Note: the PDK is modified. The flow below ran on IHP SG13G2 with a modified .lib file, in which the cells' delays, pin capacitances and power were randomly rescaled. The results are therefore not those of the original IHP SG13G2. The other PDK files (.lef, .gds, wire RC) are unchanged.

<file path="src/rtl/pipeline_pkg.sv">
// Shared definitions for the pipeline issue controller: op-number map,
// writeback-op list and controller state encoding.
package pipeline_pkg;

    localparam int OP_W  = 6;
    localparam int REG_W = 3;

    localparam logic [OP_W-1:0] OP_NOP             = 6'd0;
    localparam logic [OP_W-1:0] OP_ALU_FIRST       = 6'd1;
    localparam logic [OP_W-1:0] OP_ALU_S2_LAST     = 6'd8;
    localparam logic [OP_W-1:0] OP_ALU_S1_LAST     = 6'd14;
    localparam logic [OP_W-1:0] OP_LOAD_FIRST      = 6'd16;
    localparam logic [OP_W-1:0] OP_LOAD_NODEST     = 6'd19;
    localparam logic [OP_W-1:0] OP_LOAD_LAST       = 6'd22;
    localparam logic [OP_W-1:0] OP_STORE_FIRST     = 6'd24;
    localparam logic [OP_W-1:0] OP_STORE_LAST      = 6'd30;
    localparam logic [OP_W-1:0] OP_CTRL_FIRST      = 6'd32;
    localparam logic [OP_W-1:0] OP_CTRL_RD_A_FIRST = 6'd34;
    localparam logic [OP_W-1:0] OP_CTRL_RD_A_LAST  = 6'd39;
    localparam logic [OP_W-1:0] OP_CTRL_RD_B_FIRST = 6'd42;
    localparam logic [OP_W-1:0] OP_CTRL_LAST       = 6'd47;

    typedef enum logic [1:0] {
        RUN     = 2'd0,
        BR_WAIT = 2'd1,
        FLUSH   = 2'd2
    } state_t;

    // Ops that also write an updated address back into source_1.
    function automatic logic is_wb_op(input logic [OP_W-1:0] op);
        case (op)
            6'd17, 6'd18, 6'd21, 6'd22,
            6'd25, 6'd26, 6'd29, 6'd30: return 1'b1;
            default:                    return 1'b0;
        endcase
    endfunction

endpackage

</file>
<file path="src/rtl/op_classifier.sv">
// Combinational decode of an op number into its register-usage classes.
module op_classifier
    import pipeline_pkg::*;
(
    input  logic [OP_W-1:0] op,
    output logic            writes_dest,
    output logic            reads_s1,
    output logic            reads_s2,
    output logic            reads_dest,
    output logic            wb_s1,
    output logic            is_ctrl,
    output logic            is_load
);

    logic ctrl_reads;

    always_comb begin
        ctrl_reads  = (op >= OP_CTRL_RD_A_FIRST && op <= OP_CTRL_RD_A_LAST) ||
                      (op >= OP_CTRL_RD_B_FIRST && op <= OP_CTRL_LAST);
        // Op 19 sits in the load range but has no destination.
        writes_dest = op >= OP_ALU_FIRST && op <= OP_LOAD_LAST && op != OP_LOAD_NODEST;
        reads_s1    = (op >= OP_ALU_FIRST && op <= OP_ALU_S1_LAST) ||
                      (op >= OP_LOAD_FIRST && op <= OP_STORE_LAST) || ctrl_reads;
        reads_s2    = (op >= OP_ALU_FIRST && op <= OP_ALU_S2_LAST) || ctrl_reads;
        reads_dest  = op >= OP_STORE_FIRST && op <= OP_STORE_LAST;
        wb_s1       = is_wb_op(op);
        is_ctrl     = op >= OP_CTRL_FIRST && op <= OP_CTRL_LAST;
        is_load     = op >= OP_LOAD_FIRST && op <= OP_LOAD_LAST;
    end

endmodule

</file>
<file path="src/rtl/pipeline_control.sv">
// Issue controller: hands execute at most one op per cycle, holding back ops
// on busy registers and squashing wrong-path decode after a taken jump.
module pipeline_control
    import pipeline_pkg::*;
#(
    parameter int NUM_REGS     = 8,
    parameter int ALU_LATENCY  = 1,
    parameter int LOAD_LATENCY = 2,
    parameter int FLUSH_CYCLES = 2
) (
    input  logic                clock,
    input  logic                reset_n,
    input  logic                dec_valid,
    input  logic [OP_W-1:0]     dec_operationnumber,
    input  logic [REG_W-1:0]    dec_destination,
    input  logic [REG_W-1:0]    dec_source_1,
    input  logic [REG_W-1:0]    dec_source_2,
    output logic                dec_ready,
    input  logic [2:0]          exec_pcjumpenable,
    output logic                issue_valid,
    output logic [OP_W-1:0]     issue_operationnumber,
    output logic [REG_W-1:0]    issue_destination,
    output logic [REG_W-1:0]    issue_source_1,
    output logic [REG_W-1:0]    issue_source_2,
    output logic                stall,
    output logic                flush,
    output logic [NUM_REGS-1:0] busy_mask,
    output state_t              state
);

    // Handshake: a decode entry transfers on a rising edge where dec_valid and
    // dec_ready are both high; decode holds the entry stable while dec_ready is low.

    localparam int FC_W = (FLUSH_CYCLES > 1) ? $clog2(FLUSH_CYCLES + 1) : 1;
    localparam logic [1:0] ALU_CNT  = 2'(ALU_LATENCY);
    localparam logic [1:0] LOAD_CNT = 2'(LOAD_LATENCY);

    state_t            state_next;
    logic [FC_W-1:0]   flush_cnt;
    logic [FC_W-1:0]   flush_cnt_next;
    logic [1:0]        counter [NUM_REGS];
    logic [NUM_REGS-1:0] blocking;
    logic              hazard;
    logic              accept;
    logic [1:0]        dest_lat;

    logic writes_dest, reads_s1, reads_s2, reads_dest, wb_s1, is_ctrl, is_load;

    op_classifier u_classifier (
        .op          (dec_operationnumber),
        .writes_dest (writes_dest),
        .reads_s1    (reads_s1),
        .reads_s2    (reads_s2),
        .reads_dest  (reads_dest),
        .wb_s1       (wb_s1),
        .is_ctrl     (is_ctrl),
        .is_load     (is_load)
    );

    // A counter of 1 retires on the coming edge, so only counts of 2+ block.
    always_comb begin
        for (int r = 0; r < NUM_REGS; r++) begin
            blocking[r]  = counter[r] > 2'd1;
            busy_mask[r] = counter[r] != 2'd0;
        end
    end

    assign hazard = ((reads_s1 | wb_s1) & blocking[dec_source_1]) |
                    (reads_s2 & blocking[dec_source_2]) |
                    ((reads_dest | writes_dest) & blocking[dec_destination]);

    assign dest_lat = is_load ? LOAD_CNT : ALU_CNT;

    always_comb begin
        state_next     = state;
        flush_cnt_next = flush_cnt;
        dec_ready      = 1'b0;
        accept         = 1'b0;
        case (state)
            RUN: begin
                dec_ready = !hazard;
                accept    = dec_valid && !hazard;
                if (accept && is_ctrl) state_next = BR_WAIT;
            end
            BR_WAIT: begin
                if (exec_pcjumpenable != 3'd0) begin
                    state_next     = FLUSH;
                    flush_cnt_next = FC_W'(FLUSH_CYCLES);
                end else begin
                    state_next = RUN;
                end
            end
            FLUSH: begin
                dec_ready      = 1'b1;
                flush_cnt_next = flush_cnt - FC_W'(1);
                if (flush_cnt <= FC_W'(1)) state_next = RUN;
            end
            default: state_next = RUN;
        endcase
    end

    assign stall = dec_valid && !dec_ready && (state != FLUSH);
    assign flush = state == FLUSH;

    always_ff @(posedge clock) begin
        if (!reset_n) begin
            state     <= RUN;
            flush_cnt <= '0;
        end else begin
            state     <= state_next;
            flush_cnt <= flush_cnt_next;
        end
    end

    always_ff @(posedge clock) begin
        if (!reset_n || !accept) begin
            issue_valid           <= 1'b0;
            issue_operationnumber <= OP_NOP;
            issue_destination     <= '0;
            issue_source_1        <= '0;
            issue_source_2        <= '0;
        end else begin
            issue_valid           <= 1'b1;
            issue_operationnumber <= dec_operationnumber;
            issue_destination     <= dec_destination;
            issue_source_1        <= dec_source_1;
            issue_source_2        <= dec_source_2;
        end
    end

    // Destination latency wins if an op names the same register twice.
    always_ff @(posedge clock) begin
        for (int r = 0; r < NUM_REGS; r++) begin
            if (!reset_n)
                counter[r] <= 2'd0;
            else if (accept && writes_dest && dec_destination == REG_W'(r))
                counter[r] <= dest_lat;
            else if (accept && wb_s1 && dec_source_1 == REG_W'(r))
                counter[r] <= ALU_CNT;
            else if (counter[r] != 2'd0)
                counter[r] <= counter[r] - 2'd1;
        end
    end

endmodule

</file>
<file path="config.mk">
export PLATFORM = ihp-sg13g2
export DESIGN_NAME = pipeline_control
export DESIGN_NICKNAME = d
export VERILOG_FILES = /design/src/rtl/pipeline_pkg.sv /design/src/rtl/op_classifier.sv /design/src/rtl/pipeline_control.sv
export SDC_FILE = /design/constraint.sdc
export NUM_CORES = 1
export LEC_CHECK = 0
export BUFFER_PORTS_ARGS = -buffer_cell sg13g2_buf_2
export CAP_MARGIN = 20
export CORE_MARGIN = 24
export CORE_UTILIZATION = 50
export DETAILED_ROUTE_END_ITERATION = 10
export GPL_TIMING_DRIVEN = 0
export HOLD_SLACK_MARGIN = 0.03
export LIB_FILES = /design/modified/sg13g2_stdcell_typ_1p20V_25C.lib
export PLACE_DENSITY = 0.76
export REMOVE_ABC_BUFFERS = 1
export SLEW_MARGIN = 10
export SYNTH_ARGS = -nofsm -noshare
export SYNTH_HDL_FRONTEND = slang
export SYNTH_SLANG_ARGS = --single-unit
</file>
<file path="constraint.sdc">
create_clock -name clock -period 2.35 [get_ports clock]
set_clock_uncertainty 0.2 [all_clocks]
set_input_delay 0.47 -clock clock [delete_from_list [all_inputs] [get_ports clock]]
set_output_delay 0.47 -clock clock [all_outputs]
set_load 0.1 [all_outputs]
</file>
<file path="ihp-sg13g2_excerpts/config.mk">
# From ihp-sg13g2/config.mk (excerpt)
# A value set with ?= is a default, which the design's own settings replace.
export DONT_USE_CELLS += \
sg13g2_lgcp_1 \
sg13g2_sighold \
sg13g2_slgcp_1 \
sg13g2_dfrbp_2
export CORE_MARGIN ?= 17.5
export PLACE_DENSITY ?= 0.65
export MIN_ROUTING_LAYER    ?= Metal2
export MAX_ROUTING_LAYER    ?= Metal5
</file>
<file path="ihp-sg13g2_excerpts/tech.lef">
# From ihp-sg13g2/lef/sg13g2_tech.lef (excerpt)
LAYER Metal2
  TYPE ROUTING ;
  DIRECTION VERTICAL ;
  PITCH 0.48 ;
  WIDTH 0.20 ;
END Metal2
LAYER Metal3
  TYPE ROUTING ;
  DIRECTION HORIZONTAL ;
  PITCH 0.42 ;
  WIDTH 0.20 ;
END Metal3
LAYER Metal4
  TYPE ROUTING ;
  DIRECTION VERTICAL ;
  PITCH 0.48 ;
  WIDTH 0.20 ;
END Metal4
LAYER Metal5
  TYPE ROUTING ;
  DIRECTION HORIZONTAL ;
  PITCH 0.42 ;
  WIDTH 0.20 ;
END Metal5
# From ihp-sg13g2/lef/sg13g2_stdcell.lef (excerpt)
SITE CoreSite
  CLASS CORE ;
  SIZE 0.48 BY 3.78 ;
END CoreSite
</file>
<file path="ihp-sg13g2_excerpts/setRC.tcl">
# From ihp-sg13g2/setRC.tcl (excerpt)
# kohm/um and pF/um, for estimates until the routed wires are extracted.
set_layer_rc -layer Metal2 -resistance 2.53519E-03 -capacitance 1.69121E-04
set_layer_rc -layer Metal3 -resistance 1.54329E-03 -capacitance 1.82832E-04
set_layer_rc -layer Metal4 -resistance 6.31424E-04 -capacitance 1.66454E-04
set_layer_rc -layer Metal5 -resistance 6.84051E-04 -capacitance 8.57431E-05
set_wire_rc -signal -resistance 2.07259E-03 -capacitance 1.73072E-04
set_wire_rc -clock -resistance 2.48603E-03 -capacitance 1.44812E-04
</file>
<file path="ihp-sg13g2_excerpts/modified/cells.lib">
/* modified .lib: these are not the original PDK's values */
/* An excerpt, not the whole library; the values are the modified ones that the flow read. It holds,
   for a selection of cell families, the type with the most instances after synthesis (run 1). Some
   cells of the worst setup path after layout (run 1) are included. Delay tables are given for some
   arcs of that path, cut to the rows and columns near its slews and loads. Where several tables fit
   an arc's edges, the slowest sets its delay; tables that set no delay on this path are left out.
   Further tables are examples, with their first few index points only. Other cells, attributes and
   tables are omitted. */
/* /design/modified/sg13g2_stdcell_typ_1p20V_25C.lib (modified) */
library (sg13g2_stdcell_typ_1p20V_25C) {
  delay_model : table_lookup;
  capacitive_load_unit (1,pf);
  leakage_power_unit : "1pW";
  time_unit : "1ns";
  voltage_unit : "1V";
  nom_voltage : 1.2;
  power_lut_template (POWER_7x7ds1) {
    variable_1 : input_transition_time;
    variable_2 : total_output_net_capacitance;
  }
  lu_table_template (TIMING_DELAY_7x7ds1) {
    variable_1 : input_net_transition;
    variable_2 : total_output_net_capacitance;
  }
  power_lut_template (passive_POWER_7x1ds1) {
    variable_1 : input_transition_time;
  }
  cell (sg13g2_a221oi_1) {
    area : 14.5152;
    cell_leakage_power : 127.863;
    pin (Y) {
      direction : "output";
      function : "!((A1*A2)+(B1*B2)+C1)";
      timing () {
        related_pin : "A2";
        timing_sense : negative_unate;
        timing_type : combinational;
        when : "(A1 * B1 * !B2 * !C1)";
        cell_rise (TIMING_DELAY_7x7ds1) {
          index_1 ("0.0966, 0.174, 0.3294");
          index_2 ("0.001, 0.0234, 0.039");
          values ( \
            "0.157821, 0.370791, 0.516474", \
            "0.179617, 0.395615, 0.541531", \
            "0.212241, 0.440471, 0.588095" \
          );
        }
      }
      internal_power () {
        related_pin : "C1";
        rise_power (POWER_7x7ds1) {
          index_1 ("0.0186, 0.0966, 0.174");
          index_2 ("0.001, 0.0234, 0.039");
          values ( \
            "0.0032629, 0.00353647, 0.00353739", \
            "0.00313745, 0.00332724, 0.00335752", \
            "0.0032553, 0.00333157, 0.00330542" \
          );
        }
      }
    }
    pin (A1) {
      direction : "input";
      capacitance : 0.00296655;
    }
    pin (A2) {
      direction : "input";
      capacitance : 0.00300247;
    }
    pin (B1) {
      direction : "input";
      capacitance : 0.00292453;
    }
    pin (B2) {
      direction : "input";
      capacitance : 0.00302059;
    }
    pin (C1) {
      direction : "input";
      capacitance : 0.0028559;
    }
  }
  cell (sg13g2_and2_1) {
    area : 9.072;
    cell_leakage_power : 166.508;
    pin (X) {
      direction : "output";
      function : "(A*B)";
      timing () {
        related_pin : "A";
        timing_sense : positive_unate;
        timing_type : combinational;
        cell_rise (TIMING_DELAY_7x7ds1) {
          index_1 ("0.0186, 0.0966, 0.174");
          index_2 ("0.001, 0.0234, 0.039");
          values ( \
            "0.0689494, 0.140485, 0.185936", \
            "0.102427, 0.174975, 0.220347", \
            "0.124395, 0.197803, 0.24341" \
          );
        }
      }
      internal_power () {
        related_pin : "B";
        rise_power (POWER_7x7ds1) {
          index_1 ("0.0186, 0.0966, 0.174");
          index_2 ("0.001, 0.0234");
          values ( \
            "0.0068338, 0.00718577", \
            "0.0066182, 0.00693328", \
            "0.00657892, 0.00684157" \
          );
        }
      }
    }
    pin (A) {
      direction : "input";
      capacitance : 0.00343246;
    }
    pin (B) {
      direction : "input";
      capacitance : 0.00342376;
    }
  }
  cell (sg13g2_buf_1) {
    area : 7.2576;
    cell_leakage_power : 118.039;
    pin (X) {
      direction : "output";
      function : "A";
    }
    pin (A) {
      direction : "input";
      capacitance : 0.00248973;
    }
  }
  cell (sg13g2_buf_2) {
    area : 9.072;
    pin (X) {
      direction : "output";
      function : "A";
      timing () {
        related_pin : "A";
        timing_sense : positive_unate;
        timing_type : combinational;
        cell_rise (TIMING_DELAY_7x7ds1) {
          index_1 ("0.174, 0.3294, 0.6408");
          index_2 ("0.001, 0.0468");
          values ( \
            "0.11891, 0.192333", \
            "0.15432, 0.232014", \
            "0.202946, 0.290626" \
          );
        }
      }
    }
    pin (A) {
      direction : "input";
      capacitance : 0.00288119;
    }
  }
  cell (sg13g2_dfrbpq_1) {
    area : 48.9888;
    cell_leakage_power : 597.304;
    pin (Q) {
      direction : "output";
      function : "IQ";
      timing () {
        related_pin : "CLK";
        timing_sense : non_unate;
        timing_type : rising_edge;
        cell_rise (TIMING_DELAY_7x7ds1) {
          index_1 ("0.0186, 0.0966");
          index_2 ("0.001, 0.0234");
          values ( \
            "0.176633, 0.250358", \
            "0.219088, 0.293463" \
          );
        }
      }
    }
    pin (CLK) {
      direction : "input";
      capacitance : 0.0034344;
      internal_power () {
        rise_power (passive_POWER_7x1ds1) {
          index_1 ("0.0186, 0.0966, 0.174");
          values ( \
            "0.00972118, 0.00938124, 0.00940447" \
          );
        }
      }
    }
    pin (D) {
      direction : "input";
      capacitance : 0.00176033;
    }
    pin (RESET_B) {
      direction : "input";
      capacitance : 0.00630746;
    }
    ff (IQ,IQN) {
      clear : "RESET_B'";
      clocked_on : "CLK";
      next_state : "D";
    }
  }
  cell (sg13g2_inv_1) {
    area : 5.4432;
    cell_leakage_power : 53.5527;
    pin (Y) {
      direction : "output";
      function : "!(A)";
      timing () {
        related_pin : "A";
        timing_sense : negative_unate;
        timing_type : combinational;
        cell_rise (TIMING_DELAY_7x7ds1) {
          index_1 ("0.0966, 0.174");
          index_2 ("0.001, 0.0234");
          values ( \
            "0.0605468, 0.193616", \
            "0.0751781, 0.244766" \
          );
        }
      }
    }
    pin (A) {
      direction : "input";
      capacitance : 0.00298215;
    }
  }
  cell (sg13g2_mux2_1) {
    area : 18.144;
    cell_leakage_power : 162.584;
    pin (X) {
      direction : "output";
      function : "(!S*A0)+(S*A1)";
      timing () {
        related_pin : "A0";
        timing_sense : positive_unate;
        timing_type : combinational;
        cell_rise (TIMING_DELAY_7x7ds1) {
          index_1 ("0.0186, 0.0966");
          index_2 ("0.001, 0.0234, 0.039");
          values ( \
            "0.087094, 0.164946, 0.213881", \
            "0.126244, 0.204463, 0.253504" \
          );
        }
      }
    }
    pin (A0) {
      direction : "input";
      capacitance : 0.00269713;
    }
    pin (A1) {
      direction : "input";
      capacitance : 0.00279807;
    }
    pin (S) {
      direction : "input";
      capacitance : 0.0048988;
    }
  }
  cell (sg13g2_nand2b_1) {
    area : 9.072;
    cell_leakage_power : 95.1773;
    pin (Y) {
      direction : "output";
      function : "!(!A_N*B)";
      timing () {
        related_pin : "A_N";
        timing_sense : positive_unate;
        timing_type : combinational;
        cell_rise (TIMING_DELAY_7x7ds1) {
          index_1 ("0.0186, 0.0966");
          index_2 ("0.001, 0.0234");
          values ( \
            "0.0687587, 0.155183", \
            "0.112782, 0.19996" \
          );
        }
      }
    }
    pin (A_N) {
      direction : "input";
      capacitance : 0.00271304;
    }
    pin (B) {
      direction : "input";
      capacitance : 0.0036607;
    }
  }
  cell (sg13g2_nor3_1) {
    area : 9.072;
    cell_leakage_power : 61.8047;
    pin (Y) {
      direction : "output";
      function : "!(A+B+C)";
      timing () {
        related_pin : "A";
        timing_sense : negative_unate;
        timing_type : combinational;
        cell_rise (TIMING_DELAY_7x7ds1) {
          index_1 ("0.0186, 0.0966, 0.174");
          index_2 ("0.001, 0.0234, 0.039");
          values ( \
            "0.115918, 0.416159, 0.622334", \
            "0.154533, 0.457506, 0.664328", \
            "0.177985, 0.490271, 0.697416" \
          );
        }
      }
    }
    pin (A) {
      direction : "input";
      capacitance : 0.00316153;
    }
    pin (B) {
      direction : "input";
      capacitance : 0.00317337;
    }
    pin (C) {
      direction : "input";
      capacitance : 0.0030437;
    }
  }
  cell (sg13g2_o21ai_1) {
    area : 9.072;
    cell_leakage_power : 113.976;
    pin (Y) {
      direction : "output";
      function : "!((A1+A2)*B1)";
      timing () {
        related_pin : "A1";
        timing_sense : negative_unate;
        timing_type : combinational;
        cell_rise (TIMING_DELAY_7x7ds1) {
          index_1 ("0.0186, 0.0966");
          index_2 ("0.001, 0.0234, 0.039");
          values ( \
            "0.112962, 0.37793, 0.559363", \
            "0.161139, 0.432694, 0.614606" \
          );
        }
      }
    }
    pin (A1) {
      direction : "input";
      capacitance : 0.00320297;
    }
    pin (A2) {
      direction : "input";
      capacitance : 0.00317357;
    }
    pin (B1) {
      direction : "input";
      capacitance : 0.00304915;
    }
  }
  cell (sg13g2_or2_1) {
    area : 9.072;
    cell_leakage_power : 63.1923;
    pin (X) {
      direction : "output";
      function : "(A+B)";
      timing () {
        related_pin : "A";
        timing_sense : positive_unate;
        timing_type : combinational;
        cell_rise (TIMING_DELAY_7x7ds1) {
          index_1 ("0.0186, 0.0966, 0.174");
          index_2 ("0.001, 0.0234");
          values ( \
            "0.0580577, 0.126011", \
            "0.0963363, 0.164829", \
            "0.121022, 0.19041" \
          );
        }
      }
    }
    pin (A) {
      direction : "input";
      capacitance : 0.00259219;
    }
    pin (B) {
      direction : "input";
      capacitance : 0.00241198;
    }
  }
  cell (sg13g2_tiehi) {
    area : 7.2576;
    cell_leakage_power : 41.8076;
    pin (L_HI) {
      direction : "output";
      function : "1";
    }
  }
  cell (sg13g2_xor2_1) {
    area : 14.5152;
    cell_leakage_power : 186.665;
    pin (X) {
      direction : "output";
      function : "(A^B)";
      timing () {
        related_pin : "A";
        timing_sense : non_unate;
        timing_type : combinational;
        cell_rise (TIMING_DELAY_7x7ds1) {
          index_1 ("0.0186, 0.0966, 0.174");
          index_2 ("0.001, 0.0234, 0.039");
          values ( \
            "0.071646, 0.232614, 0.34286", \
            "0.106554, 0.272996, 0.383601", \
            "0.127917, 0.306989, 0.41852" \
          );
        }
      }
    }
    pin (A) {
      direction : "input";
      capacitance : 0.00563036;
    }
    pin (B) {
      direction : "input";
      capacitance : 0.0050329;
    }
  }
}
</file>
# results with the modified .lib
[Use of the excerpt's cells after synthesis (run 1)]
Cells by type
  dfrbpq_1: number 36, area 1763.6 um2
  and2_1: number 20, area 181.4 um2
  nand2b_1: number 19, area 172.4 um2
  o21ai_1: number 18, area 163.3 um2
  nor3_1: number 14, area 127.0 um2
  a221oi_1: number 13, area 188.7 um2
  or2_1: number 11, area 99.8 um2
  inv_1: number 10, area 54.4 um2
  mux2_1: number 6, area 108.9 um2
  buf_1: number 5, area 36.3 um2
  buf_2: number 4, area 36.3 um2
  xor2_1: number 1, area 14.5 um2
  tiehi: number 1, area 7.3 um2
  types not in the excerpt (16): number 64, area 651.1 um2
  total: number 222, area 3604.9 um2

[Slew, load and delay along the final worst setup path (run 1)]
Extracted parasitics: loads include the wires, and delays are computed at the effective capacitance, not at the whole load.
Start of the path
  kind: input to output
  arrival at the input port: 0.4700 ns
Arcs
  buf_16: pins A -> X, transitions fall -> fall, input wire delay 0.0004 ns, input slew 0.0008 ns, load 0.0313 pF, cell delay 0.0605 ns
  buf_16: pins A -> X, transitions fall -> fall, input wire delay 0.0004 ns, input slew 0.0212 ns, load 0.0305 pF, cell delay 0.0702 ns
  o21ai_1: pins A1 -> Y, transitions fall -> rise, input wire delay 0.0004 ns, input slew 0.0218 ns, load 0.0067 pF, cell delay 0.1823 ns
  a221oi_1: pins A1 -> Y, transitions rise -> fall, input wire delay 0.0001 ns, input slew 0.1762 ns, load 0.0046 pF, cell delay 0.1396 ns
  a221oi_1: pins A2 -> Y, transitions fall -> rise, input wire delay 0.0000 ns, input slew 0.1072 ns, load 0.0112 pF, cell delay 0.2576 ns
  buf_2: pins A -> X, transitions rise -> rise, input wire delay 0.0001 ns, input slew 0.2144 ns, load 0.0184 pF, cell delay 0.1563 ns
  o21ai_1: pins A2 -> Y, transitions rise -> fall, input wire delay 0.0003 ns, input slew 0.0541 ns, load 0.0074 pF, cell delay 0.1322 ns
  inv_1: pins A -> Y, transitions fall -> rise, input wire delay 0.0000 ns, input slew 0.1155 ns, load 0.0104 pF, cell delay 0.1240 ns
  buf_8: pins A -> X, transitions rise -> rise, input wire delay 0.0001 ns, input slew 0.1001 ns, load 0.1033 pF, cell delay 0.1356 ns
End of the path
  arrival: 1.7322 ns
  required time: 1.6800 ns
  path slack: -0.0522 ns

# results with the modified .lib
==> impl_metrics.prom, run 1 <==
# TYPE chip_impl_metric gauge
chip_impl_info{name="run_status",value="finished with violations"} 1
chip_impl_info{name="violated_checks",value="negative setup slack"} 1
chip_impl_info{name="cts_root_buffer",value="sg13g2_buf_4"} 1
chip_impl_metric{name="postSynthCellCount",unit=""} 222
chip_impl_metric{name="p_seq_share",unit="%"} 51.0
chip_impl_metric{name="drc_violations_left",unit=""} 0
chip_impl_metric{name="period_minus_slack",unit="ps"} 2400
chip_impl_metric{name="postRouteAntennaNets",unit=""} 0
chip_impl_metric{name="fp.coreArea",unit="um2"} 6710
chip_impl_metric{name="irDropWorstVdd",unit="uV"} 2760
chip_impl_metric{name="final_setup_violation_count",unit=""} 2
chip_impl_metric{name="grt_pass1_vias",unit=""} 1936
chip_impl_metric{name="place_ws",unit="ps"} -416
chip_impl_metric{name="die_width",unit="um"} 133
chip_impl_info{name="synth.cells.most_frequent",value="sg13g2_dfrbpq_1, sg13g2_and2_1, sg13g2_nand2b_1, sg13g2_o21ai_1, sg13g2_nor3_1"} 1
chip_impl_metric{name="power_density",unit="nW/um2"} 296
chip_impl_metric{name="viasPerCell",unit=""} 5.63
chip_impl_metric{name="clk-insertion-delay-late",unit="ps"} 240
chip_impl_metric{name="postSynthRegisterBits",unit=""} 36
chip_impl_metric{name="cts.sinks",unit=""} 36
chip_impl_metric{name="tightest_slew",unit="ps"} 614
chip_impl_metric{name="synth_cell_types",unit=""} 29
chip_impl_metric{name="detailedRoute.firstPassIterationCount",unit=""} 4
chip_impl_metric{name="wire_length_of_the_first_global_routing_pass",unit="um"} 12300
chip_impl_metric{name="grt_start_max_net_pins",unit=""} 9
chip_impl_metric{name="final_critical_path_setup_slack",unit="ps"} -52.2
chip_impl_metric{name="cp.arrival",unit="ps"} 1730
chip_impl_metric{name="clock_tree.buffer_depth",unit=""} 2
chip_impl_metric{name="wl_metal3",unit="um"} 3140
chip_impl_metric{name="flow.area_growth_from_synthesis",unit="%"} 37.2
chip_impl_metric{name="global_route.overflow_total",unit=""} 0
chip_impl_metric{name="slew-limit-headroom",unit="%"} 75.5
chip_impl_metric{name="critPathRequiredTime",unit="ps"} 1680
chip_impl_metric{name="first_iter_violations",unit=""} 143
chip_impl_metric{name="layout.nets",unit=""} 361
chip_impl_metric{name="final-hold-violation-count",unit=""} 0
chip_impl_metric{name="fraction_of_final_layout_cells_with_drive_strength_greater_than_1",unit="%"} 25.7
chip_impl_metric{name="hold_worst_slack",unit="ps"} 204
chip_impl_metric{name="die_height",unit="um"} 133
chip_impl_info{name="cts_tree",value="built"} 1
chip_impl_metric{name="die_area",unit="um2"} 17700
chip_impl_metric{name="ys_warn_count",unit=""} 1
chip_impl_info{name="worst_setup_path_type",value="input pin to primary output"} 1
chip_impl_metric{name="final-instance-count-excl-fill",unit=""} 342
chip_impl_info{name="start_kind",value="input pin"} 1
chip_impl_metric{name="drv_cap",unit=""} 0
chip_impl_metric{name="switchingPower",unit="W"} 0.000313
chip_impl_metric{name="clkSlewWorstSetupHoldPaths",unit="ps"} 40
chip_impl_metric{name="postSynthAreaPerCell",unit="um2"} 16.2
chip_impl_metric{name="sw_frac_of_total",unit="%"} 21.4
chip_impl_metric{name="clkPwrFrac",unit="%"} 31.0
chip_impl_metric{name="internal-power",unit="W"} 0.00115
chip_impl_metric{name="num_tap_cells",unit=""} 0
chip_impl_metric{name="combinationalPowerShare",unit="%"} 17.9
chip_impl_metric{name="diodes",unit=""} 0
chip_impl_metric{name="achievable-frequency",unit="GHz"} 0.416
chip_impl_metric{name="detail_route.wl_per_cell",unit="um"} 23.1
chip_impl_metric{name="final.period_utilization",unit="%"} 102
chip_impl_info{name="unrepaired_setup_endpoints_after_global_routing",value="true"} 1
chip_impl_metric{name="maxSlewViolCount",unit=""} 0
chip_impl_metric{name="syn_area",unit="um2"} 3610
chip_impl_metric{name="wirelength_metal2",unit="um"} 4270
chip_impl_metric{name="cts_buf_count",unit=""} 9
chip_impl_info{name="synth_flop_cell",value="sg13g2_dfrbpq_1"} 1
chip_impl_metric{name="effective_utilization_at_floorplan",unit="%"} 53.8
chip_impl_metric{name="netlist.area_leader.share",unit="%"} 48.9
chip_impl_metric{name="placedCellCount",unit=""} 306
chip_impl_metric{name="metal4RoutedLength",unit="um"} 479
chip_impl_metric{name="io_buffer_count",unit=""} 49
chip_impl_metric{name="critPathMaxFanout",unit=""} 6
chip_impl_metric{name="final.setup.tns",unit="ps"} -95.1
chip_impl_metric{name="place_congestion",unit=""} 0.524
chip_impl_info{name="end_kind",value="primary output"} 1
chip_impl_metric{name="p_leak",unit="nW"} 121
chip_impl_metric{name="via_count",unit=""} 1927
chip_impl_metric{name="grtUsageTotal",unit="%"} 6.31
chip_impl_metric{name="seq_area_frac_synth",unit="%"} 48.9
chip_impl_metric{name="totalWireLength",unit="um"} 7910
chip_impl_metric{name="hpwl",unit="um"} 5740
chip_impl_info{name="post-synth-top-area-cell",value="sg13g2_dfrbpq_1"} 1
chip_impl_info{name="holdCritPathClass",value="input pin to flip-flop"} 1
chip_impl_metric{name="rows",unit=""} 21
chip_impl_info{name="synth.most_common_cell",value="sg13g2_dfrbpq_1"} 1
chip_impl_info{name="synth.top_cells.by_area",value="sg13g2_dfrbpq_1, sg13g2_a221oi_1, sg13g2_and2_1"} 1
chip_impl_metric{name="antenna_found_initial",unit=""} 0
chip_impl_metric{name="cts_h_tree_depth",unit=""} 3
chip_impl_metric{name="drv_fanout",unit=""} 0
chip_impl_metric{name="io_pins",unit=""} 50
## registers in the layout, indices dropped and copies added, names as in the netlist
register,cells
counter,16
issue_destination,3
flush_cnt,2
state,2
issue_source_2,3
issue_source_1,3
issue_operationnumber,6
issue_valid,1
## cell type report
cell class              instances  area, um2
repair buffers                 82        958
inverters                      10       54.4
multi-input cells             165       1710
fillers                       315       1760
flip-flops and latches         36       1770
tie cells                      36        261
clock buffers                  13        189
## path summary, 6_finish.rpt
| path | from | endpoint | slack [ps] | cells after the start |
|---|---|---|---|---|
| worst min register to register | counter[0][4] | counter[0][5] | 210 | 2 |
| worst max-delay path | dec_source_1[1] | dec_ready | -50 | 9 |
| worst max register to register | counter[1][3] | counter[1][1] | 140 | 16 |
| worst min-delay path | dec_source_1[2] | issue_source_1[2] | 200 | 2 |
## power by group through the flow
stage	Combinational [W]	Sequential, W	Clock (W)
final	0.000263	0.000748	0.000455
after global routing	0.000280	0.000747	0.000491
after CTS	0.000246	0.000747	0.000467
after detailed placement	0.000196	0.000757	0
after global placement	0.000186	0.000756	0
after floorplan	0.0000843	0.000800	0
## worst max-delay path, stage by stage
cell and delay (ps):
sg13g2_buf_16 60, sg13g2_buf_16 70, sg13g2_o21ai_1 180, sg13g2_a221oi_1 140, sg13g2_a221oi_1 260, sg13g2_buf_2 160, sg13g2_o21ai_1 130, sg13g2_inv_1 120
sg13g2_buf_8 140
## routing by layer
| layer | track usage (%) | vias up | part of all wire, % |
|---|---|---|---|
| Metal2 | 16.1 | 839 | 54 |
| Metal5 | 0 | - | 0.21 |
| Metal4 | 0.705 | 4 | 6.1 |
| Metal1 | - | 1013 | - |
| Metal3 | 9.35 | 71 | 40 |
## through the flow
| step | total power, W | utilization [%] | cell area (um2) |
|---|---|---|---|
| 5_1_grt | 0.00152 | 73.8 | 4950 |
| 3_5_place_dp | 0.000952 | 63.8 | 4280 |
| 4_1_cts | 0.00146 | 72.2 | 4840 |
| 3_3_place_gp | 0.000942 | 62.7 | 4210 |
| 2_1_floorplan | 0.000884 | - | 3760 |
| 6_report | 0.00147 | 73.8 | 4950 |
## placed cells by master (no fill, tap or decap), types with 6 or more instances in the layout
master / netlist / routed
sg13g2_buf_2: 4 / 44
sg13g2_tiehi: 1 / 36
sg13g2_dfrbpq_1: 36 / 31
sg13g2_buf_1: 5 / 23
sg13g2_nand2b_1: 19 / 19
sg13g2_and2_1: 20 / 19
sg13g2_o21ai_1: 18 / 18
sg13g2_buf_4: 0 / 16
sg13g2_a221oi_1: 13 / 13
sg13g2_nor2_1: 13 / 12
sg13g2_nor3_1: 14 / 12
sg13g2_or2_1: 11 / 11
sg13g2_inv_1: 10 / 10
sg13g2_nand2_1: 9 / 9
sg13g2_buf_8: 1 / 9
sg13g2_nand4_1: 8 / 8
sg13g2_a22oi_1: 8 / 8
sg13g2_mux2_1: 6 / 6
## logic make-up (layout without fill, tap and decap cells)
logic type	count (synthesis)	in the layout	share of synthesized area, %
other cells	1	36	0.201
compound gates	44	44	13.6
simple gates	113	113	28.6
mux	7	7	4.08
buf+inv	20	105	4.18
flops	36	36	48.9
xor+xnor	1	1	0.403
## repair_timing
action,in CTS,in global routing
setup buffers,22,8
endpoints found under the setup margin,14,18
pin swaps,10,14
hold buffers,0,0
resized for setup,30,18
No activity file was read; power rests on OpenSTA's default activity.
==> inputs of run 2 (changes only) <==
Settings changed: SKIP_LAST_GASP set to 1.
# results with the modified .lib
==> run 2 against run 1 <==
  * The flow still finishes with violations (negative setup slack)
  * Critical path depth unchanged
  * First-iteration DRC count decreased by 2.8%
  * Worst setup slack improved by 38 ps
  * Sequential power about the same
  * Die area unchanged
  * Routed wire length decreased by 1.1%
  * Non-clock buffer count decreased by 4
  * Critical endpoint unchanged
  * Highest routed layer unchanged
==> impl_metrics.prom, run 2 (synthesized netlist as in run 1, its figures left out) <==
# TYPE chip_impl_metric gauge
chip_impl_metric{name="achievable-frequency",unit="GHz"} 0.423
chip_impl_metric{name="critical_path.max_stage_delay",unit="ps"} 220
chip_impl_metric{name="power_density",unit="nW/um2"} 299
chip_impl_info{name="crit_path_top_delay_cell",value="sg13g2_a221oi_1"} 1
chip_impl_metric{name="p_leak",unit="nW"} 122
chip_impl_metric{name="clock_tree.buffer_depth",unit=""} 2
chip_impl_metric{name="final-instance-count-excl-fill",unit=""} 338
chip_impl_metric{name="first_iter_violations",unit=""} 139
chip_impl_metric{name="die_height",unit="um"} 133
chip_impl_metric{name="detailedRoute.firstPassIterationCount",unit=""} 4
chip_impl_metric{name="io_pins",unit=""} 50
chip_impl_metric{name="place_ws",unit="ps"} -416
chip_impl_metric{name="grt_pass1_vias",unit=""} 1940
chip_impl_info{name="leading_cell_types_in_the_layout_fill_and_taps_excluded",value="sg13g2_buf_2, sg13g2_tiehi, sg13g2_dfrbpq_1"} 1
chip_impl_info{name="crit_chain",value="buf_4 > nand2b_1 > o21ai_1 > a221oi_1 > a221oi_1 > buf_2 > o21ai_1 > inv_1 > buf_8"} 1
chip_impl_metric{name="grt_start_max_net_pins",unit=""} 9
chip_impl_metric{name="worstPathBufferInverterCount",unit=""} 4
chip_impl_info{name="critical_path.startpoint",value="dec_source_2[1]"} 1
chip_impl_metric{name="diodes",unit=""} 0
chip_impl_metric{name="wire_length_of_the_first_global_routing_pass",unit="um"} 12200
chip_impl_info{name="r2r_path_start",value="counter[1][7]"} 1
chip_impl_info{name="start_kind",value="input pin"} 1
chip_impl_metric{name="finalPower",unit="W"} 0.00145
chip_impl_info{name="unrepaired_setup_endpoints_after_global_routing",value="true"} 1
chip_impl_metric{name="cp_num_cells",unit=""} 9
chip_impl_metric{name="effective_utilization_at_floorplan",unit="%"} 53.8
chip_impl_info{name="run_status",value="finished with violations"} 1
chip_impl_metric{name="place_congestion",unit=""} 0.524
chip_impl_metric{name="detail_route.wl_per_cell",unit="um"} 23.1
chip_impl_metric{name="drc_violations_left",unit=""} 0
chip_impl_metric{name="postRouteAntennaNets",unit=""} 0
chip_impl_info{name="crit_family",value="compound AO/OA/AOI/OAI gates"} 1
chip_impl_info{name="max_flop_register",value="counter"} 1
chip_impl_metric{name="die_width",unit="um"} 133
chip_impl_metric{name="clk-insertion-delay-late",unit="ps"} 240
chip_impl_metric{name="final_critical_path_setup_slack",unit="ps"} -13.9
chip_impl_metric{name="irDropWorstVdd",unit="uV"} 2770
chip_impl_metric{name="totalWireLength",unit="um"} 7820
chip_impl_metric{name="final_setup_violation_count",unit=""} 2
chip_impl_metric{name="placedCellCount",unit=""} 306
chip_impl_metric{name="clkSlewWorstSetupHoldPaths",unit="ps"} 40
chip_impl_metric{name="global_route.overflow_total",unit=""} 0
chip_impl_metric{name="maxSlewViolCount",unit=""} 0
chip_impl_info{name="cts_tree",value="built"} 1
chip_impl_metric{name="drv_fanout",unit=""} 0
chip_impl_info{name="end_kind",value="primary output"} 1
chip_impl_metric{name="ff2ff_setup_slack",unit="ps"} 140
chip_impl_metric{name="rows",unit=""} 21
chip_impl_metric{name="final-hold-violation-count",unit=""} 0
chip_impl_metric{name="fraction_of_final_layout_cells_with_drive_strength_greater_than_1",unit="%"} 25.4
chip_impl_metric{name="layout.nets",unit=""} 357
chip_impl_metric{name="viasPerCell",unit=""} 5.67
chip_impl_info{name="cts_root_buffer",value="sg13g2_buf_4"} 1
chip_impl_metric{name="cts.sinks",unit=""} 36
chip_impl_metric{name="cts_h_tree_depth",unit=""} 3
chip_impl_metric{name="die_area",unit="um2"} 17700
chip_impl_metric{name="final.period_utilization",unit="%"} 101
chip_impl_metric{name="hpwl",unit="um"} 5740
chip_impl_metric{name="grtUsageTotal",unit="%"} 6.29
chip_impl_metric{name="num_tap_cells",unit=""} 0
chip_impl_info{name="rr_endpoint",value="counter[1][1]"} 1
chip_impl_metric{name="cp.arrival",unit="ps"} 1690
chip_impl_info{name="violated_checks",value="negative setup slack"} 1
chip_impl_info{name="holdCritPathClass",value="input pin to flip-flop"} 1
chip_impl_metric{name="timing.reg2reg.worst_path_depth",unit=""} 16
chip_impl_info{name="most_common_library_cell_in_the_layout_ignoring_fill_and_taps",value="sg13g2_buf_2"} 1
chip_impl_info{name="reg.largest.list",value="counter: 16 flops, issue_operationnumber: 6 flops"} 1
chip_impl_metric{name="cts_buf_count",unit=""} 9
chip_impl_metric{name="critPathRequiredTime",unit="ps"} 1680
chip_impl_metric{name="period_minus_slack",unit="ps"} 2360
chip_impl_metric{name="drv_cap",unit=""} 0
chip_impl_metric{name="critPathMaxFanout",unit=""} 7
chip_impl_info{name="worst_setup_path_type",value="input pin to primary output"} 1
chip_impl_metric{name="fp.coreArea",unit="um2"} 6710
chip_impl_info{name="crit_end",value="dec_ready"} 1
chip_impl_metric{name="antenna_found_initial",unit=""} 0
chip_impl_metric{name="via_count",unit=""} 1917
chip_impl_metric{name="io_buffer_count",unit=""} 49
chip_impl_metric{name="largest_register_ff_count",unit=""} 16
chip_impl_metric{name="flow.area_growth_from_synthesis",unit="%"} 35.1
chip_impl_metric{name="slew-limit-headroom",unit="%"} 75.1
chip_impl_metric{name="tightest_slew",unit="ps"} 624
[run 2: layout make-up]
cell class                 count  area (um2)
fill                         328        1830
timing repair buffer          78         884
inverter                      10        54.4
clock buffer                  13         189
sequential                    36        1770
tie                           36         261
multi-input combinational    165        1710
[run 2: metrics by stage]
step / TNS (ps) / hold slack (ps) / cell area (um2) / util (%)
2_1_floorplan: -13770 / 167 / 3760 / -
3_3_place_gp: -34830 / 184 / 4210 / 62.7
3_5_place_dp: -6710 / 194 / 4280 / 63.8
4_1_cts: -117 / 192 / 4790 / 71.4
5_1_grt: -578 / 181 / 4870 / 72.6
6_report: -18.9 / 202 / 4870 / 72.6
[run 2: worst min-delay path by stage]
stage	start	endpoint	slack [ps]	cells past startpoint
6_report	dec_source_2[0]	issue_source_2[0]	200	2
5_1_grt	dec_source_1[2]	issue_source_1[2]	180	2
4_1_cts	dec_source_1[2]	issue_source_1[2]	190	2
3_5_place_dp	counter[0][0]	counter[0][1]	190	2
3_3_place_gp	counter[0][0]	counter[0][1]	180	2
2_1_floorplan	flush_cnt[1]	state[1]	170	2
[run 2: power breakdown]
| group | switching (W) | internal [W] |
|---|---|---|
| sequential | 0.00000328 | 0.000744 |
| clock | 0.000163 | 0.000292 |
| combinational | 0.000146 | 0.000107 |
[run 2: routing by layer]
layer | part of all wire (%) | routed length [um] | global-route usage, %
Metal2 | 53 | 4170 | 16.2
Metal3 | 40 | 3160 | 9.13
Metal4 | 6.2 | 488 | 0.705
Metal5 | 0.038 | 3 | 0
[run 2: timing repair]
action	CTS	global route
endpoints found under the setup margin	14	18
endpoints found under the hold margin	0	0
resized for setup	24	18
gates cloned	0	0
setup buffers	22	4
hold buffers	0	0
pin swaps	10	10
==> inputs of run 3 (changes only) <==
Settings changed: ABC_AREA set to 1, CTS_CLUSTER_DIAMETER set to 40, PLACE_DENSITY 0.76 to 0.74.
# results with the modified .lib
==> run 3 against run 2 <==
  * First-iteration DRC count is 0.72% lower
  * Core utilization down 0.90 points
  * Combinational power down 12%
  * The run now ends clean
  * Largest cell class is now multi-input combinational cells
  * Highest routed layer unchanged
==> impl_metrics.prom, run 3 <==
# TYPE chip_impl_metric gauge
chip_impl_info{name="max_flop_register",value="counter"} 1
chip_impl_metric{name="final-instance-count-excl-fill",unit=""} 434
chip_impl_metric{name="dpl_cell_area",unit="um2"} 4660
chip_impl_metric{name="critPathRequiredTime",unit="ps"} 1680
chip_impl_metric{name="diodes",unit=""} 0
chip_impl_metric{name="p_seq_share",unit="%"} 52.3
chip_impl_metric{name="clock_tree.buffer_depth",unit=""} 2
chip_impl_metric{name="critPathMaxFanout",unit=""} 6
chip_impl_metric{name="drc_violations_left",unit=""} 0
chip_impl_metric{name="ys_warn_count",unit=""} 1
chip_impl_info{name="cts_root_buffer",value="sg13g2_buf_4"} 1
chip_impl_metric{name="rows",unit=""} 22
chip_impl_metric{name="layout.nets",unit=""} 453
chip_impl_metric{name="first_iter_violations",unit=""} 138
chip_impl_metric{name="postSynthRegisterBits",unit=""} 36
chip_impl_metric{name="finalPower",unit="W"} 0.00143
chip_impl_metric{name="clkSlewWorstSetupHoldPaths",unit="ps"} 40
chip_impl_info{name="holdCritPathClass",value="flip-flop to flip-flop"} 1
chip_impl_metric{name="drv_fanout",unit=""} 0
chip_impl_metric{name="timing.reg2reg.worst_path_depth",unit=""} 12
chip_impl_metric{name="clk-insertion-delay-late",unit="ps"} 240
chip_impl_metric{name="io_pins",unit=""} 50
chip_impl_info{name="synth_flop_cell",value="sg13g2_dfrbpq_1"} 1
chip_impl_metric{name="n_fill_cell",unit=""} 376
chip_impl_metric{name="antenna_found_initial",unit=""} 0
chip_impl_metric{name="achievable-frequency",unit="GHz"} 0.433
chip_impl_metric{name="seq_area_frac_synth",unit="%"} 44.4
chip_impl_info{name="r2r_path_start",value="counter[0][7]"} 1
chip_impl_metric{name="syn_area",unit="um2"} 3970
chip_impl_metric{name="metal3_usage",unit="%"} 9.47
chip_impl_info{name="hold_path_startpoint",value="flush_cnt[0]"} 1
chip_impl_metric{name="die_height",unit="um"} 137
chip_impl_metric{name="tightest_slew",unit="ps"} 323
chip_impl_metric{name="irDropWorstVdd",unit="uV"} 2580
chip_impl_metric{name="cts.sinks",unit=""} 36
chip_impl_metric{name="cts_buf_count",unit=""} 9
chip_impl_info{name="synth_comb_area_leader",value="simple AND/OR/NAND/NOR gates"} 1
chip_impl_info{name="end_kind",value="primary output"} 1
chip_impl_metric{name="seq_area",unit="um2"} 1760
chip_impl_metric{name="fp.coreArea",unit="um2"} 7380
chip_impl_metric{name="viasPerCell",unit=""} 5.26
chip_impl_metric{name="ff2ff_setup_slack",unit="ps"} 170
chip_impl_metric{name="yosys.area_share.simple",unit="%"} 37.1
chip_impl_metric{name="use_metal2",unit="%"} 15.6
chip_impl_info{name="worst_hold_path.endpoint",value="flush_cnt[0]"} 1
chip_impl_metric{name="final.period_utilization",unit="%"} 98.2
chip_impl_metric{name="final_design_instance_area_without_fill",unit="um2"} 5300
chip_impl_metric{name="final_setup_violation_count",unit=""} 0
chip_impl_info{name="leading_cell_types_in_the_layout_fill_and_taps_excluded",value="sg13g2_nand2_1, sg13g2_buf_2, sg13g2_inv_1, sg13g2_dfrbpq_1, sg13g2_tiehi"} 1
chip_impl_metric{name="postSynthCellCount",unit=""} 305
chip_impl_info{name="synth.top_cells.by_area",value="sg13g2_dfrbpq_1, sg13g2_nand2_1, sg13g2_a21oi_1"} 1
chip_impl_metric{name="global_route.overflow_total",unit=""} 0
chip_impl_info{name="critical_path.startpoint",value="dec_source_1[1]"} 1
chip_impl_metric{name="cp.arrival",unit="ps"} 1640
chip_impl_metric{name="synthMuxAreaShare",unit="%"} 0
chip_impl_metric{name="multi_input_area",unit="um2"} 1980
chip_impl_metric{name="grtUsageTotal",unit="%"} 6.09
chip_impl_metric{name="detailedRoute.firstPassIterationCount",unit=""} 4
chip_impl_info{name="global_route_layer_with_the_greatest_usage",value="Metal2"} 1
chip_impl_metric{name="largest_register_ff_count",unit=""} 16
chip_impl_metric{name="via_count",unit=""} 2284
chip_impl_metric{name="synth_cell_types",unit=""} 25
chip_impl_info{name="reg.largest.list",value="counter: 16 flops, issue_operationnumber: 6 flops"} 1
chip_impl_metric{name="wire_length_of_the_first_global_routing_pass",unit="um"} 13000
chip_impl_metric{name="maxSlewViolCount",unit=""} 0
chip_impl_metric{name="slew-limit-headroom",unit="%"} 87.1
chip_impl_metric{name="netlist.area_leader.share",unit="%"} 44.4
chip_impl_metric{name="synthXorXnorAreaFrac",unit="%"} 0
chip_impl_metric{name="grt_start_max_net_pins",unit=""} 9
chip_impl_metric{name="grt_pass1_vias",unit=""} 2092
chip_impl_metric{name="num_tap_cells",unit=""} 0
chip_impl_metric{name="postRouteAntennaNets",unit=""} 0
chip_impl_metric{name="switchingPower",unit="W"} 0.000316
chip_impl_metric{name="internal-power",unit="W"} 0.00111
chip_impl_metric{name="power_density",unit="nW/um2"} 270
chip_impl_metric{name="grtUsagemetal4",unit="%"} 0
chip_impl_metric{name="totalWireLength",unit="um"} 8730
chip_impl_metric{name="die_width",unit="um"} 137
chip_impl_metric{name="drv_cap",unit=""} 0
chip_impl_metric{name="flow.area_growth_from_synthesis",unit="%"} 33.5
chip_impl_metric{name="combinationalPowerShare",unit="%"} 15.6
chip_impl_metric{name="cts_h_tree_depth",unit=""} 3
chip_impl_info{name="post-synth-top-area-cell",value="sg13g2_dfrbpq_1"} 1
chip_impl_metric{name="io_buffer_count",unit=""} 49
chip_impl_info{name="most_common_library_cell_in_the_layout_ignoring_fill_and_taps",value="sg13g2_nand2_1"} 1
chip_impl_metric{name="detail_route.wl_per_cell",unit="um"} 20.1
chip_impl_metric{name="final-hold-violation-count",unit=""} 0
chip_impl_metric{name="synth-compound-area-share",unit="%"} 9.64
chip_impl_metric{name="clkPwrFrac",unit="%"} 32.1
chip_impl_metric{name="effective_utilization_at_floorplan",unit="%"} 53.8
chip_impl_metric{name="period_minus_slack",unit="ps"} 2310
chip_impl_info{name="run_status",value="finished, final reports clean"} 1
chip_impl_metric{name="placedCellCount",unit=""} 392
chip_impl_metric{name="fraction_of_final_layout_cells_with_drive_strength_greater_than_1",unit="%"} 28.1
chip_impl_info{name="synth.cells.most_frequent",value="sg13g2_nand2_1, sg13g2_inv_1, sg13g2_dfrbpq_1, sg13g2_nor2_1, sg13g2_a21oi_1"} 1
chip_impl_metric{name="die_area",unit="um2"} 18800
chip_impl_info{name="start_kind",value="input pin"} 1
chip_impl_metric{name="hold_depth",unit=""} 2
chip_impl_metric{name="place_congestion",unit=""} 0.490
chip_impl_info{name="cts_tree",value="built"} 1
chip_impl_info{name="synth.most_common_cell",value="sg13g2_nand2_1"} 1
chip_impl_metric{name="sw_frac_of_total",unit="%"} 22.1
chip_impl_metric{name="postSynthAreaPerCell",unit="um2"} 13.0
chip_impl_metric{name="hpwl",unit="um"} 6670
chip_impl_metric{name="p_leak",unit="nW"} 129
chip_impl_info{name="worst_setup_path_type",value="input pin to primary output"} 1
chip_impl_metric{name="final.setup.tns",unit="ps"} 0
chip_impl_info{name="rr_endpoint",value="counter[1][6]"} 1
[run 3: cell count changes after synthesis, moves of 6 or more]
cell / before / now
sg13g2_a21oi_1: 4 / 29
sg13g2_and2_1: 20 / 3
sg13g2_inv_1: 10 / 42
sg13g2_nand2_1: 9 / 77
sg13g2_or2_1: 11 / 3
sg13g2_nor2_1: 13 / 34
sg13g2_a221oi_1: 13 / 0
sg13g2_mux2_1: 6 / 0
sg13g2_nand2b_1: 19 / 0
sg13g2_nor2_2: 1 / 7
sg13g2_nand3_1: 4 / 22
sg13g2_o21ai_1: 18 / 2
sg13g2_nor3_1: 14 / 6
[run 3: how the worst max path moves through the flow]
stage	to	slack (ps)	depth (start not counted)
after CTS	stall	0.1	10
after global routing	counter[0][6]	-80	16
final	stall	40	11
after floorplan	stall	-1370	4
after detailed placement	counter[1][2]	-610	13
after global placement	counter[1][2]	-430	12
[run 3: through the flow]
step	utilization [%]	hold WS (ps)	setup WS, ps
after floorplan	-	139	-1370
after global placement	62.3	159	-427
after detailed placement	63.1	162	-608
after CTS	67.4	176	0.146
after global routing	71.7	200	-79.8
final	71.7	176	42.0
[run 3: cells by family (layout without fill, tap and decap cells)]
logic type	count (synthesis)	after routing
buffers and inverters	53	147
flip-flops	36	36
AO/OA/AOI/OAI	39	39
AND/OR/NAND/NOR	176	176
other	1	36
[run 3: critical path: stages]
cell,delay [ps]
sg13g2_buf_4,80
sg13g2_buf_8,80
sg13g2_buf_1,90
sg13g2_nand3_1,130
sg13g2_nand2_1,100
sg13g2_nor2_2,70
sg13g2_a21oi_2,80
sg13g2_a21oi_2,90
sg13g2_a21o_1,140
sg13g2_nor2b_1,110
sg13g2_buf_4,200
[run 3: power by group through the flow]
| stage | Clock [W] | Sequential, W | Combinational (W) |
|---|---|---|---|
| 3_3_place_gp | 0 | 0.000756 | 0.000180 |
| 2_1_floorplan | 0 | 0.000799 | 0.0000802 |
| 4_1_cts | 0.000469 | 0.000747 | 0.000196 |
| 6_report | 0.000458 | 0.000747 | 0.000223 |
| 3_5_place_dp | 0 | 0.000756 | 0.000186 |
| 5_1_grt | 0.000492 | 0.000747 | 0.000239 |
[run 3: cell type report]
cell class                 count  share of cell area (%)
clock buffer                  13                    3.56
inverter                      48                    5.68
multi-input combinational    215                    37.3
sequential                    36                    33.3
tie                           36                    4.93
timing repair buffer          86                    15.2
[run 3: what timing repair did]
action / in CTS / in global routing
hold buffers: 0 / 0
setup endpoints to repair: 32 / 29
pin swaps: 8 / 31
resized for setup: 14 / 34
hold endpoints to repair: 0 / 0
setup buffers: 8 / 21
[run 3: layer usage]
metal   part of all wire (%)  wire [um]  vias up
Metal5                  0.54         47        -
Metal4                   7.6        666        3
Metal3                    42       3650       88
Metal2                    50       4370      973
Metal1                     -          -     1220
